File: config.mk
export PLATFORM = asap7
export DESIGN_NAME = collect_data_121_flat
export DESIGN_NICKNAME = d
export VERILOG_FILES = /design/src/rtl/collect_data_121_if.sv /design/src/rtl/collect_data_121.sv /design/src/flat_wrapper.sv
export SDC_FILE = /design/constraint.sdc
export NUM_CORES = 1
export LEC_CHECK = 0
export ABC_AREA = 1
export BUFFER_PORTS_ARGS = -buffer_cell BUFx2_ASAP7_75t_R
export CAP_MARGIN = 10
export CORE_AREA = 2 2 61.5 61.7
export CORNER = TC
export CTS_BUF_LIST = BUFx2_ASAP7_75t_R
export DETAILED_ROUTE_END_ITERATION = 8
export DIE_AREA = 0 0 63.5 63.7
export PLACE_DENSITY = 0.4
export SYNTH_ARGS = -nofsm -noshare
export SYNTH_HDL_FRONTEND = slang
export SYNTH_SLANG_ARGS = --single-unit
File: constraint.sdc
# times in ps, capacitances in fF
create_clock -name clk -period 1540 [get_ports clk]
set_input_delay 308 -clock clk [delete_from_list [all_inputs] [get_ports clk]]
set_output_delay 308 -clock clk [all_outputs]
set_load 1 [all_outputs]
File: src/rtl/collect_data_121_if.sv
// Bundles the router-slot inputs, the operator controls and the collected-entry
// outputs of collect_data_121. The design uses the slave modport and the driver uses master.
interface collect_data_121_if #(
  parameter int N_ROUTERS = 121,
  parameter int PKT_W     = 15
);
  localparam int IDX_W = $clog2(N_ROUTERS);

  logic [N_ROUTERS*PKT_W-1:0] in_routers;
  logic                       sw_clear;
  logic                       key_next;
  logic                       rx_valid;
  logic [IDX_W-1:0]           rx_router;
  logic [PKT_W-2:0]           rx_data;
  logic [7:0]                 rx_count;
  logic [15:0]                rx_stamp;
  logic [6:0]                 hex_router;
  logic [6:0]                 hex_data;

  modport master (
    output in_routers, sw_clear, key_next,
    input  rx_valid, rx_router, rx_data, rx_count, rx_stamp, hex_router, hex_data
  );

  modport slave (
    input  in_routers, sw_clear, key_next,
    output rx_valid, rx_router, rx_data, rx_count, rx_stamp, hex_router, hex_data
  );
endinterface

File: src/rtl/collect_data_121.sv
// Collects new-packet arrivals from the router local outputs into a small FIFO for display.
// Optional macro ARRIVAL_STAMP_EN adds a 16-bit cycle stamp stored with each FIFO entry.
module collect_data_121 #(
  parameter int N_ROUTERS  = 121,
  parameter int PKT_W      = 15,
  parameter int FIFO_DEPTH = 4
) (
  input  logic                 clk,
  input  logic                 rst_n,
  collect_data_121_if.slave    bus
);
  localparam int IDX_W = $clog2(N_ROUTERS);
  localparam int DAT_W = PKT_W - 1;
  localparam int PTR_W = $clog2(FIFO_DEPTH);
  localparam int CNT_W = PTR_W + 1;
  localparam logic [6:0] DASH = 7'b0111111;

  logic [N_ROUTERS-1:0] cur_v;
  logic [N_ROUTERS-1:0] arrival;
  logic [N_ROUTERS-1:0] prev_v_reg;
  logic [N_ROUTERS-1:0] pending_reg;
  logic [N_ROUTERS-1:0] pending_next;
  logic [N_ROUTERS-1:0] service_mask;

  logic [IDX_W-1:0] sel_idx;
  logic             sel_found;
  logic [DAT_W-1:0] sel_payload;
  logic             sel_valid;
  logic             service;
  logic             push;
  logic             pop;
  logic             key_rise;
  logic             key_reg;

  logic [IDX_W-1:0] mem_router [FIFO_DEPTH];
  logic [DAT_W-1:0] mem_data   [FIFO_DEPTH];
  logic [PTR_W-1:0] wr_ptr_reg;
  logic [PTR_W-1:0] rd_ptr_reg;
  logic [CNT_W-1:0] fifo_cnt_reg;
  logic             fifo_empty;
  logic             fifo_full;
  logic [IDX_W-1:0] head_router;
  logic [DAT_W-1:0] head_data;

  logic [7:0] rx_count_reg;
  logic [6:0] hex_router_reg;
  logic [6:0] hex_data_reg;

`ifdef ARRIVAL_STAMP_EN
  logic [15:0] stamp_reg;
  logic [15:0] mem_stamp [FIFO_DEPTH];
`endif

  genvar gi;
  generate
    for (gi = 0; gi < N_ROUTERS; gi++) begin : g_slot
      assign cur_v[gi]   = bus.in_routers[gi*PKT_W + PKT_W - 1];
      assign arrival[gi] = cur_v[gi] & ~prev_v_reg[gi];
    end
  endgenerate

  // Descending scan so the lowest pending index is the last one to win.
  always_comb begin
    sel_idx   = '0;
    sel_found = 1'b0;
    for (int i = N_ROUTERS - 1; i >= 0; i--) begin
      if (pending_reg[i]) begin
        sel_idx   = IDX_W'(i);
        sel_found = 1'b1;
      end
    end
  end

  assign fifo_empty  = (fifo_cnt_reg == '0);
  assign fifo_full   = (fifo_cnt_reg == CNT_W'(FIFO_DEPTH));
  assign sel_valid   = cur_v[sel_idx];
  assign sel_payload = bus.in_routers[32'(sel_idx)*PKT_W +: DAT_W];
  assign service     = sel_found & ~fifo_full;
  assign push        = service & sel_valid;
  assign key_rise    = bus.key_next & ~key_reg;
  assign pop         = key_rise & ~fifo_empty;

  // An arrival landing on the slot being serviced merges into that service.
  assign service_mask = service ? (N_ROUTERS'(1) << sel_idx) : '0;
  assign pending_next = (pending_reg | arrival) & ~service_mask;

  assign head_router = mem_router[rd_ptr_reg];
  assign head_data   = mem_data[rd_ptr_reg];

  function automatic logic [6:0] seg7(input logic [3:0] n);
    logic [6:0] s;
    case (n)
      4'h0: s = 7'b1000000;
      4'h1: s = 7'b1111001;
      4'h2: s = 7'b0100100;
      4'h3: s = 7'b0110000;
      4'h4: s = 7'b0011001;
      4'h5: s = 7'b0010010;
      4'h6: s = 7'b0000010;
      4'h7: s = 7'b1111000;
      4'h8: s = 7'b0000000;
      4'h9: s = 7'b0010000;
      4'hA: s = 7'b0001000;
      4'hB: s = 7'b0000011;
      4'hC: s = 7'b1000110;
      4'hD: s = 7'b0100001;
      4'hE: s = 7'b0000110;
      default: s = 7'b0001110;
    endcase
    return s;
  endfunction

  always_ff @(posedge clk) begin
    if (push) begin
      mem_router[wr_ptr_reg] <= sel_idx;
      mem_data[wr_ptr_reg]   <= sel_payload;
`ifdef ARRIVAL_STAMP_EN
      // The arrival was detected one edge before the earliest possible push.
      mem_stamp[wr_ptr_reg]  <= stamp_reg - 16'd1;
`endif
    end
  end

  always_ff @(posedge clk) begin
    if (!rst_n) begin
      prev_v_reg     <= '0;
      pending_reg    <= '0;
      wr_ptr_reg     <= '0;
      rd_ptr_reg     <= '0;
      fifo_cnt_reg   <= '0;
      rx_count_reg   <= '0;
      key_reg        <= 1'b0;
      hex_router_reg <= DASH;
      hex_data_reg   <= DASH;
    end else begin
      prev_v_reg     <= cur_v;
      key_reg        <= bus.key_next;
      hex_router_reg <= fifo_empty ? DASH : seg7(head_router[3:0]);
      hex_data_reg   <= fifo_empty ? DASH : seg7(head_data[3:0]);
      if (bus.sw_clear) begin
        pending_reg  <= '0;
        wr_ptr_reg   <= '0;
        rd_ptr_reg   <= '0;
        fifo_cnt_reg <= '0;
        rx_count_reg <= '0;
      end else begin
        pending_reg <= pending_next;
        if (push) begin
          wr_ptr_reg <= wr_ptr_reg + 1'b1;
          if (rx_count_reg != 8'hFF) rx_count_reg <= rx_count_reg + 8'd1;
        end
        if (pop) rd_ptr_reg <= rd_ptr_reg + 1'b1;
        case ({push, pop})
          2'b10:   fifo_cnt_reg <= fifo_cnt_reg + 1'b1;
          2'b01:   fifo_cnt_reg <= fifo_cnt_reg - 1'b1;
          default: fifo_cnt_reg <= fifo_cnt_reg;
        endcase
      end
    end
  end

`ifdef ARRIVAL_STAMP_EN
  always_ff @(posedge clk) begin
    if (!rst_n) stamp_reg <= '0;
    else        stamp_reg <= stamp_reg + 16'd1;
  end
  assign bus.rx_stamp = fifo_empty ? 16'd0 : mem_stamp[rd_ptr_reg];
`else
  assign bus.rx_stamp = 16'd0;
`endif

  assign bus.rx_valid   = ~fifo_empty;
  assign bus.rx_router  = fifo_empty ? '0 : head_router;
  assign bus.rx_data    = fifo_empty ? '0 : head_data;
  assign bus.rx_count   = rx_count_reg;
  assign bus.hex_router = hex_router_reg;
  assign bus.hex_data   = hex_data_reg;
endmodule

File: src/flat_wrapper.sv
// flat-port wrapper written by rule: the top's interface ports become plain ports
module collect_data_121_flat 
#(
  parameter int N_ROUTERS  = 121,
  parameter int PKT_W      = 15,
  parameter int FIFO_DEPTH = 4
)
  (clk, rst_n, bus_in_routers, bus_sw_clear, bus_key_next, bus_rx_valid, bus_rx_router, bus_rx_data, bus_rx_count, bus_rx_stamp, bus_hex_router, bus_hex_data);
  collect_data_121_if #(.N_ROUTERS(N_ROUTERS), .PKT_W(PKT_W)) bus_i ();
  input  logic clk;
  input  logic rst_n;
  input wire logic [$bits(bus_i.in_routers)-1:0] bus_in_routers;
  input wire logic [$bits(bus_i.sw_clear)-1:0] bus_sw_clear;
  input wire logic [$bits(bus_i.key_next)-1:0] bus_key_next;
  output wire logic [$bits(bus_i.rx_valid)-1:0] bus_rx_valid;
  output wire logic [$bits(bus_i.rx_router)-1:0] bus_rx_router;
  output wire logic [$bits(bus_i.rx_data)-1:0] bus_rx_data;
  output wire logic [$bits(bus_i.rx_count)-1:0] bus_rx_count;
  output wire logic [$bits(bus_i.rx_stamp)-1:0] bus_rx_stamp;
  output wire logic [$bits(bus_i.hex_router)-1:0] bus_hex_router;
  output wire logic [$bits(bus_i.hex_data)-1:0] bus_hex_data;
  assign bus_i.in_routers = bus_in_routers;
  assign bus_i.sw_clear = bus_sw_clear;
  assign bus_i.key_next = bus_key_next;
  assign bus_rx_valid = bus_i.rx_valid;
  assign bus_rx_router = bus_i.rx_router;
  assign bus_rx_data = bus_i.rx_data;
  assign bus_rx_count = bus_i.rx_count;
  assign bus_rx_stamp = bus_i.rx_stamp;
  assign bus_hex_router = bus_i.hex_router;
  assign bus_hex_data = bus_i.hex_data;
  collect_data_121 #(.N_ROUTERS(N_ROUTERS), .PKT_W(PKT_W), .FIFO_DEPTH(FIFO_DEPTH)) u_core (.clk(clk), .rst_n(rst_n), .bus(bus_i));
endmodule
==> flow_metrics.env, run 1 <==
export IMPL_status="completed"
export IMPL_htreeDepth=3
export IMPL_finalNonFillerCells=6907
export IMPL_slowest_delay_ps=70
export IMPL_ant_nets=0
export IMPL_drt_total_wl_um=42600
export IMPL_nets=8004
export IMPL_dr_wl_m3_um=17700
export IMPL_vdd_ir_drop_max_mv=0.874
export IMPL_fin_area_um2=675
export IMPL_hold_buffers=0
export IMPL_yosysMostFrequentCell="OA21x2"
export IMPL_die_area_mm2=0.00404
export IMPL_placed_area_um2=659
export IMPL_area_delta_synth_final_pct=29.8
export IMPL_cp_arrival_ps=1613
export IMPL_hold_viol_final=0
export IMPL_vias=59089
export IMPL_ys_seq_area_frac=0.201
export IMPL_synthCells=4514
export IMPL_switchingPower_mw=0.996
export IMPL_synth_ff_type="DFFHQNx1"
export IMPL_yosysTopAreaCell="DFFHQNx1"
export IMPL_grt_pass1_vias=52005
export IMPL_avgRoutedWirePerCell_um=6.17
export IMPL_drc=0
export IMPL_cts_sinks=358
export IMPL_start_kind="register"
export IMPL_start_util=0.147
export IMPL_post_route_util=0.191
export IMPL_ys_types=40
export IMPL_gr_total_overflow=0
export IMPL_synthArstFlopShare=0
export IMPL_synth_top_cell_area_share=0.201
export IMPL_firstDrtPassIters=5
export IMPL_grt_pass1_wl_um=52000
export IMPL_required_ps=1658
export IMPL_hp_class="register to register"
export IMPL_slowest_stage="BUFx3"
export IMPL_cp_common_cell="OAI21x1"
export IMPL_power_leakage_nw=554
export IMPL_finalSetupViolations=0
export IMPL_worst_pin_slew_ps=295
export IMPL_insertion_delay_ps=133
export IMPL_setup_tns_ps=0
export IMPL_synth_common_cells="OA21x2, AO21x1, BUFx2"
export IMPL_antenna_cells=0
export IMPL_clock_skew_ps=17.2
export IMPL_drive_gt1_frac=0.537
export IMPL_critical_path_class="register to register"
export IMPL_placedCellCount=6746
export IMPL_portBuffers=1862
export IMPL_cp_max_fo=64
export IMPL_drv_slew=0
export IMPL_fin_crit_ps=1495
export IMPL_hpwl_um=35500
export IMPL_end_kind="register"
export IMPL_fmaxAchievable_mhz=669
export IMPL_clk_pin_slew_worst_paths_ps=25
export IMPL_syn_avg_cell_area_um2=0.115
export IMPL_globalplace_congestion=0.636
export IMPL_hold_ws_ps=52.3
export IMPL_relSlewSlack=0.0786
export IMPL_synth_seq_cells=358
export IMPL_pwr_share_comb=0.720
export IMPL_n_fill_cell=15798
export IMPL_pwr_share_clk=0.099
export IMPL_yosysWarnings=1
export IMPL_cts_buffer_depth=3
export IMPL_core_area_mm2=0.00353
export IMPL_maxCapViolations=0
export IMPL_num_rows=220
export IMPL_m4_length_um=6040
export IMPL_yosys_top_cells_area="DFFHQNx1, OA21x2, OAI21x1"
export IMPL_netlist_area_um2=520
export IMPL_drt_iter0_drc=1340
export IMPL_rsz0062_at_grt="no"
export IMPL_grtUsageTotal=0.118
export IMPL_clockRootBuffer="BUFx2"
export IMPL_wl_m2_um=14700
export IMPL_p_sw_frac=0.488
export IMPL_pwr_share_seq=0.182
export IMPL_grt_start_max_net_pins=133
export IMPL_cts_tree="done"
export IMPL_fp_dieW_um=63.5
export IMPL_power_density_mw_per_mm2=3020
export IMPL_finalCritPeriodShare=0.971
export IMPL_die_h_um=63.7
export IMPL_vias_per_cell=8.55
export IMPL_numCtsBuffers=76
export IMPL_internal_power_mw=1.04
export IMPL_ioPinCount=1879
cell type report:
cell class	count	area (um^2)	share of cell area
tie	16	0.700	0.00104
sequential	358	104	0.155
multi-input combinational	3416	369	0.547
tap	662	19.3	0.0286
timing repair buffer	2023	158	0.234
clock inverter	32	2.68	0.00398
inverter	294	13.1	0.0194
clock buffer	106	7.73	0.0115
stage by stage:
stage / power, mW / setup WS (ps)
after floorplan: 1.40 / 323
after global placement: 1.83 / 16.4
after detailed placement: 1.83 / 91.2
after CTS: 2.02 / 71.6
after global routing: 2.13 / 2.27
final: 2.04 / 44.8
path summary, 6_finish.rpt:
check	from	to	slack, ps	cells past startpoint
min reg2reg	u_core.bus.rx_count[5]	u_core.bus.rx_count[5]	52	1
min	u_core.bus.rx_count[5]	u_core.bus.rx_count[5]	52	1
max reg2reg	u_core.pending_reg[117]	u_core.mem_data[3][10]	45	73
max	u_core.pending_reg[117]	u_core.mem_data[3][10]	45	73
cell families after synthesis:
logic type / share of synthesized area
AOI/OAI and AO/OA: 0.545
other: 0.0000842
and+or+nand+nor: 0.164
xor gates and xnor gates: 0.00154
DFF: 0.201
buffers and inverters: 0.0891
placed cells by master, fill, tap and decap left out, types with 19 or more instances in the layout:
cell | Yosys | routed
AOI221x1 | 109 | 109
AO221x1 | 260 | 260
AND3x1 | 123 | 123
AO22x1 | 29 | 29
INVx1 | 291 | 286
OA21x2 | 765 | 765
AO21x1 | 467 | 466
NAND2x1 | 230 | 230
OR3x1 | 72 | 72
INVx2 | 3 | 25
AOI21x1 | 237 | 237
OA211x2 | 165 | 165
AND2x2 | 209 | 209
BUFx3 | 16 | 92
AND4x1 | 38 | 38
OAI21x1 | 384 | 384
AOI211x1 | 19 | 19
BUFx2 | 416 | 1967
NOR2x1 | 202 | 200
DFFHQNx1 | 358 | 357
BUFx6f | 6 | 40
power groups by stage:
| stage | Clock, mW | Sequential, mW | Combinational [mW] |
|---|---|---|---|
| 5_1_grt | 0.217 | 0.373 | 1.54 |
| 3_3_place_gp | 0 | 0.383 | 1.45 |
| 2_1_floorplan | 0 | 0.378 | 1.02 |
| 4_1_cts | 0.204 | 0.371 | 1.45 |
| 3_5_place_dp | 0 | 0.382 | 1.45 |
| 6_report | 0.201 | 0.371 | 1.47 |
worst max-delay path: cells and delay by family, from the launching register on:
kind | cells | cell delay, ps
flip-flops | 1 | 64
buffers and inverters | 4 | 168
AND/OR/NAND/NOR | 3 | 60
AO/OA/AOI/OAI | 66 | 1089
repair_timing:
| action | CTS | global route |
|---|---|---|
| setup buffers | 0 | 6 |
| gates resized for setup | 0 | 27 |
| setup endpoints to repair | 0 | 52 |
| endpoints found under the hold margin | 0 | 0 |
routing by layer:
layer	up-vias	GRT usage	share of wire
M6	20	0.00286	0.0030
M7	-	0.00355	0.0035
M4	1369	0.0779	0.14
M2	32381	0.233	0.35
M3	5283	0.211	0.41
M5	38	0.0609	0.091
M1	19998	-	-
Note: power is estimated with default switching activity, not from simulation.
==> inputs of run 2 (changes only) <==
--- a/config.mk
+++ b/config.mk
@@ -13,7 +13,7 @@
 export CTS_BUF_LIST = BUFx2_ASAP7_75t_R
 export DETAILED_ROUTE_END_ITERATION = 8
 export DIE_AREA = 0 0 63.5 63.7
-export PLACE_DENSITY = 0.4
+export PLACE_DENSITY = 0.41
 export SYNTH_ARGS = -nofsm -noshare
 export SYNTH_HDL_FRONTEND = slang
 export SYNTH_SLANG_ARGS = --single-unit
==> constraint.sdc (replaced) <==
# times in ps, capacitances in fF
create_clock -name clk -period 1240 [get_ports clk]
set_input_delay 248 -clock clk [delete_from_list [all_inputs] [get_ports clk]]
set_output_delay 248 -clock clk [all_outputs]
set_load 1 [all_outputs]
==> run 2 against run 1 <==
  * Combinational power up 31%
  * Critical endpoint is now u_core.mem_router[0][4]
  * Die area stayed put
  * Register-to-register slack lost 200 ps
  * Core utilization grew 0.66 points
  * Clock power is 14% higher
  * Sequential power is 25% higher
  * The run now ends with max-slew violations, negative setup slack unresolved
  * Clock-buffer cell count fell by 14
  * Critical path depth increased by 4
  * Largest power group unchanged
  * Highest routed layer unchanged
  * Flip-flop and latch count did not move
  * Worst hold slack better by 0.28 ps
==> flow_metrics.env, run 2 (synthesized netlist as in run 1, its figures left out) <==
export IMPL_violations="max-slew violations, negative setup slack"
export IMPL_final_common_cell="BUFx2"
export IMPL_hp_class="register to register"
export IMPL_hold_buffers=0
export IMPL_fmaxAchievable_mhz=719
export IMPL_grt_pass1_vias=52973
export IMPL_avgRoutedWirePerCell_um=6.01
export IMPL_cts_sinks=358
export IMPL_slowest_delay_ps=58
export IMPL_firstDrtPassIters=6
export IMPL_num_rows=220
export IMPL_use_m3=0.214
export IMPL_start_kind="register"
export IMPL_cts_buffer_depth=3
export IMPL_insertion_delay_ps=138
export IMPL_core_area_mm2=0.00353
export IMPL_pwr_share_clk=0.087
export IMPL_placedCellCount=6932
export IMPL_pwr_share_seq=0.178
export IMPL_drive_gt1_frac=0.556
export IMPL_globalplace_congestion=0.636
export IMPL_drt_iter0_drc=1381
export IMPL_finalNonFillerCells=7105
export IMPL_finalSetupViolations=97
export IMPL_vias=60061
export IMPL_m2_usage=0.233
export IMPL_antenna_cells=0
export IMPL_ioPinCount=1879
export IMPL_maxCapViolations=0
export IMPL_cp_common_cell="OAI21x1"
export IMPL_power_leakage_nw=594
export IMPL_switchingPower_mw=1.26
export IMPL_cp_arrival_ps=1505
export IMPL_ant_nets=0
export IMPL_status="complete, but fails checks"
export IMPL_cts_tree="done"
export IMPL_setup_slack_ps=-151
export IMPL_finalPower_mw=2.61
export IMPL_critical_path_class="register to register"
export IMPL_gr_total_overflow=0
export IMPL_vdd_ir_drop_max_mv=1.24
export IMPL_setup_tns_ps=-13294
export IMPL_pwr_share_comb=0.735
export IMPL_hpwl_um=36100
export IMPL_hold_viol_final=0
export IMPL_busiest_layer="M2"
export IMPL_slowest_stage="DFFHQNx1"
export IMPL_numCtsBuffers=73
export IMPL_clockRootBuffer="BUFx2"
export IMPL_fin_crit_ps=1391
export IMPL_finalCritPeriodShare=1.12
export IMPL_relSlewSlack=-0.116
export IMPL_hold_ws_ps=52.6
export IMPL_htreeDepth=3
export IMPL_drc=0
export IMPL_internal_power_mw=1.36
export IMPL_portBuffers=1862
export IMPL_grt_pass1_wl_um=52400
export IMPL_clk_pin_slew_worst_paths_ps=26
export IMPL_power_density_mw_per_mm2=3740
export IMPL_clock_skew_ps=15.2
export IMPL_die_area_mm2=0.00404
export IMPL_grtUsageTotal=0.120
export IMPL_use_m4=0.0808
export IMPL_drv_slew=33
export IMPL_grt_start_max_net_pins=124
export IMPL_p_sw_frac=0.481
export IMPL_rsz0062_at_grt="yes"
export IMPL_fp_dieW_um=63.5
export IMPL_die_h_um=63.7
export IMPL_mostFrequentLayoutCells="BUFx2, OA21x2, AO21x1"
export IMPL_worst_pin_slew_ps=357
export IMPL_nets=8220
export IMPL_end_kind="register"
export IMPL_cp_max_fo=10
export IMPL_start_util=0.147
export IMPL_required_ps=1354
export IMPL_vias_per_cell=8.45
export IMPL_area_delta_synth_final_pct=34.3
export IMPL_drt_total_wl_um=42700
-- run 2: final cells by class --
class	instances	area, um^2
fill	15744	2830
multi-input combinational	3416	371
timing repair buffer	2242	181
sequential	358	104
tap	662	19.3
inverter	294	13.1
clock buffer	92	6.71
clock inverter	25	1.94
tie	16	0.700
-- run 2: through the flow --
step,util,worst slack [ps],cell area (um^2)
after floorplan,-,23.4,520
after global placement,0.192,-165,678
after detailed placement,0.192,-151,678
after CTS,0.197,-136,694
after global routing,0.198,-202,698
final,0.198,-151,698
-- run 2: metal layers --
layer  part of all wire  vias to the layer above  wire [um]
M7              0.00037                        -         16
M1                    -                    20410          -
M4                 0.15                     1428       6250
M2                 0.34                    33076      14700
M6               0.0022                       10         94
M3                 0.41                     5105      17700
M5                0.094                       32       4000
-- run 2: worst max-delay path, delay by kind of cell, from the launching register on --
family / cells / cell delay [ps]
compound gates: 63 / 943
simple gates: 8 / 197
buf+inv: 6 / 145
flops: 1 / 58
-- run 2: what timing repair did --
| item | 4_1_cts | 5_1_grt |
|---|---|---|
| pin swaps | 39 | 39 |
| endpoints found under the hold margin | 0 | 0 |
| setup buffers | 32 | 14 |
| endpoints found under the setup margin | 97 | 129 |
| cloned | 10 | 4 |
| resized for setup | 79 | 64 |
-- run 2: path summary, 6_finish.rpt --
check	startpoint	endpoint	slack, ps	cells after the start
max reg2reg	u_core.pending_reg[117]	u_core.mem_router[0][4]	-151	77
min	u_core.bus.rx_count[5]	u_core.bus.rx_count[5]	53	1
max	u_core.pending_reg[117]	u_core.mem_router[0][4]	-151	77
min reg2reg	u_core.bus.rx_count[5]	u_core.bus.rx_count[5]	53	1
-- run 2: power groups by stage --
stage | Combinational, mW | Sequential, mW | Clock [mW]
detailed placement | 1.87 | 0.474 | 0
CTS | 1.92 | 0.461 | 0.231
global placement | 1.87 | 0.475 | 0
global route | 2.01 | 0.467 | 0.246
finish | 1.92 | 0.464 | 0.229
floorplan | 1.27 | 0.469 | 0
==> inputs of run 3 (changes only) <==
--- a/config.mk
+++ b/config.mk
@@ -8,12 +8,14 @@
 export ABC_AREA = 1
 export BUFFER_PORTS_ARGS = -buffer_cell BUFx2_ASAP7_75t_R
 export CAP_MARGIN = 10
-export CORE_AREA = 2 2 61.5 61.7
+export CORE_AREA = 2 2 62.9 63.1
 export CORNER = TC
 export CTS_BUF_LIST = BUFx2_ASAP7_75t_R
 export DETAILED_ROUTE_END_ITERATION = 8
-export DIE_AREA = 0 0 63.5 63.7
-export PLACE_DENSITY = 0.41
+export DIE_AREA = 0 0 64.9 65.1
+export PLACE_DENSITY = 0.4
+export SETUP_SLACK_MARGIN = 15.0
+export SKIP_LAST_GASP = 1
 export SYNTH_ARGS = -nofsm -noshare
 export SYNTH_HDL_FRONTEND = slang
 export SYNTH_SLANG_ARGS = --single-unit
==> run 3 against run 2 <==
  * The flow finishes with violations (negative setup slack)
  * Non-clock buffer count up 16
  * Critical path depth down 1
  * Routed wire length about the same
  * Largest power group unchanged
==> flow_metrics.env, run 3 (synthesized netlist as in run 1, its figures left out) <==
export IMPL_rsz0062_at_grt="yes"
export IMPL_ant_nets=0
export IMPL_hold_buffers=0
export IMPL_clk_pin_slew_worst_paths_ps=25
export IMPL_vias=60142
export IMPL_antenna_cells=0
export IMPL_status="complete, but fails checks"
export IMPL_grt_pass1_wl_um=52400
export IMPL_critical_path_class="register to register"
export IMPL_vias_per_cell=8.43
export IMPL_placedCellCount=6941
export IMPL_finalSetupViolations=97
export IMPL_maxCapViolations=0
export IMPL_hold_depth=1
export IMPL_globalplace_congestion=0.655
export IMPL_fp_dieW_um=64.9
export IMPL_nets=8235
export IMPL_end_kind="register"
export IMPL_grt_pass1_vias=52985
export IMPL_numCtsBuffers=72
export IMPL_slowest_delay_ps=59
export IMPL_grtUsageTotal=0.115
export IMPL_pwr_share_comb=0.736
export IMPL_ff2ff_path_depth=76
export IMPL_cp_arrival_ps=1515
export IMPL_finalCritPeriodShare=1.12
export IMPL_fin_crit_ps=1395
export IMPL_drt_total_wl_um=42700
export IMPL_slowest_stage="DFFHQNx1"
export IMPL_power_leakage_nw=606
export IMPL_drc=0
export IMPL_hp_class="register to register"
export IMPL_switchingPower_mw=1.26
export IMPL_cts_sinks=358
export IMPL_core_area_mm2=0.00369
export IMPL_num_rows=225
export IMPL_pwr_share_clk=0.087
export IMPL_insertion_delay_ps=139
export IMPL_post_route_util=0.191
export IMPL_area_delta_synth_final_pct=35.6
export IMPL_power_density_mw_per_mm2=3750
export IMPL_drive_gt1_frac=0.564
export IMPL_fmaxAchievable_mhz=717
export IMPL_grt_start_max_net_pins=121
export IMPL_hold_ws_ps=52.3
export IMPL_pwr_share_seq=0.177
export IMPL_worst_pin_slew_ps=314
export IMPL_die_h_um=65.1
export IMPL_mostFrequentLayoutCells="BUFx2, OA21x2, AO21x1"
export IMPL_drt_iter0_drc=1298
export IMPL_portBuffers=1862
export IMPL_gr_total_overflow=0
export IMPL_relSlewSlack=0.0190
export IMPL_cp_max_fo=12
export IMPL_setup_slack_ps=-155
export IMPL_internal_power_mw=1.38
export IMPL_cts_buffer_depth=3
export IMPL_drv_slew=0
export IMPL_clockRootBuffer="BUFx2"
export IMPL_cp_common_cell="OAI21x1"
export IMPL_hpwl_um=35900
export IMPL_avgRoutedWirePerCell_um=5.98
export IMPL_required_ps=1360
export IMPL_htreeDepth=3
export IMPL_clock_skew_ps=19.9
export IMPL_start_kind="register"
export IMPL_n_fill_cell=16399
export IMPL_violations="negative setup slack"
export IMPL_p_sw_frac=0.478
export IMPL_start_util=0.141
export IMPL_ioPinCount=1879
export IMPL_finalNonFillerCells=7137
export IMPL_cts_tree="done"
export IMPL_hold_viol_final=0
export IMPL_firstDrtPassIters=5
export IMPL_die_area_mm2=0.00422
export IMPL_vdd_ir_drop_max_mv=0.874
export IMPL_final_common_cell="BUFx2"
## run 3: per-stage QoR
stage	instance area [um^2]	setup slack [ps]	TNS, ps	total power, mW
after global routing	704	-227	-20497	2.76
after floorplan	520	23.4	0	1.74
after CTS	694	-152	-13472	2.61
after global placement	677	-163	-14494	2.34
final	704	-155	-13816	2.64
after detailed placement	678	-163	-14430	2.34
## run 3: final timing paths
path | start | to | slack [ps]
min | u_core.bus.rx_count[5] | u_core.bus.rx_count[5] | 52
max | u_core.pending_reg[117] | u_core.mem_data[2][13] | -155
min reg2reg | u_core.bus.rx_count[5] | u_core.bus.rx_count[5] | 52
max reg2reg | u_core.pending_reg[117] | u_core.mem_data[2][13] | -155
## run 3: layout make-up
| class | instances | area [um^2] | share of cell area |
|---|---|---|---|
| sequential | 358 | 104 | 0.148 |
| inverter | 294 | 13.2 | 0.0188 |
| clock inverter | 22 | 1.78 | 0.00252 |
| timing repair buffer | 2258 | 185 | 0.262 |
| multi-input combinational | 3416 | 373 | 0.529 |
| tap | 677 | 19.7 | 0.0280 |
| tie | 16 | 0.700 | 0.000993 |
| clock buffer | 96 | 7.00 | 0.00993 |
## run 3: power groups by stage
stage	logic [mW]	registers, mW	clock network [mW]
after floorplan	1.27	0.469	0
after global placement	1.87	0.475	0
after detailed placement	1.87	0.474	0
after CTS	1.92	0.461	0.233
after global routing	2.04	0.471	0.249
final	1.94	0.468	0.229
## run 3: what timing repair did
| item | in CTS | in global routing |
|---|---|---|
| pin swaps | 44 | 46 |
| setup buffers | 26 | 37 |
| resized for setup | 94 | 124 |
| setup endpoints to repair | 97 | 180 |
| gates cloned | 16 | 8 |
## run 3: per-layer routing
| metal | global-route usage | routed length, um | share of wire |
|---|---|---|---|
| M2 | 0.222 | 14600 | 0.34 |
| M3 | 0.201 | 17500 | 0.41 |
| M4 | 0.0772 | 6240 | 0.15 |
| M5 | 0.0673 | 4230 | 0.099 |
| M6 | 0.0000730 | 11 | 0.00026 |
| M7 | 0.00224 | 99 | 0.0023 |
## run 3: worst max-delay path, delay by kind of cell, from the launching register on
kind / cells / cell delay (ps)
AND/OR/NAND/NOR: 7 / 153
flip-flops: 1 / 59
buffers and inverters: 5 / 150
AO/OA/AOI/OAI: 64 / 979
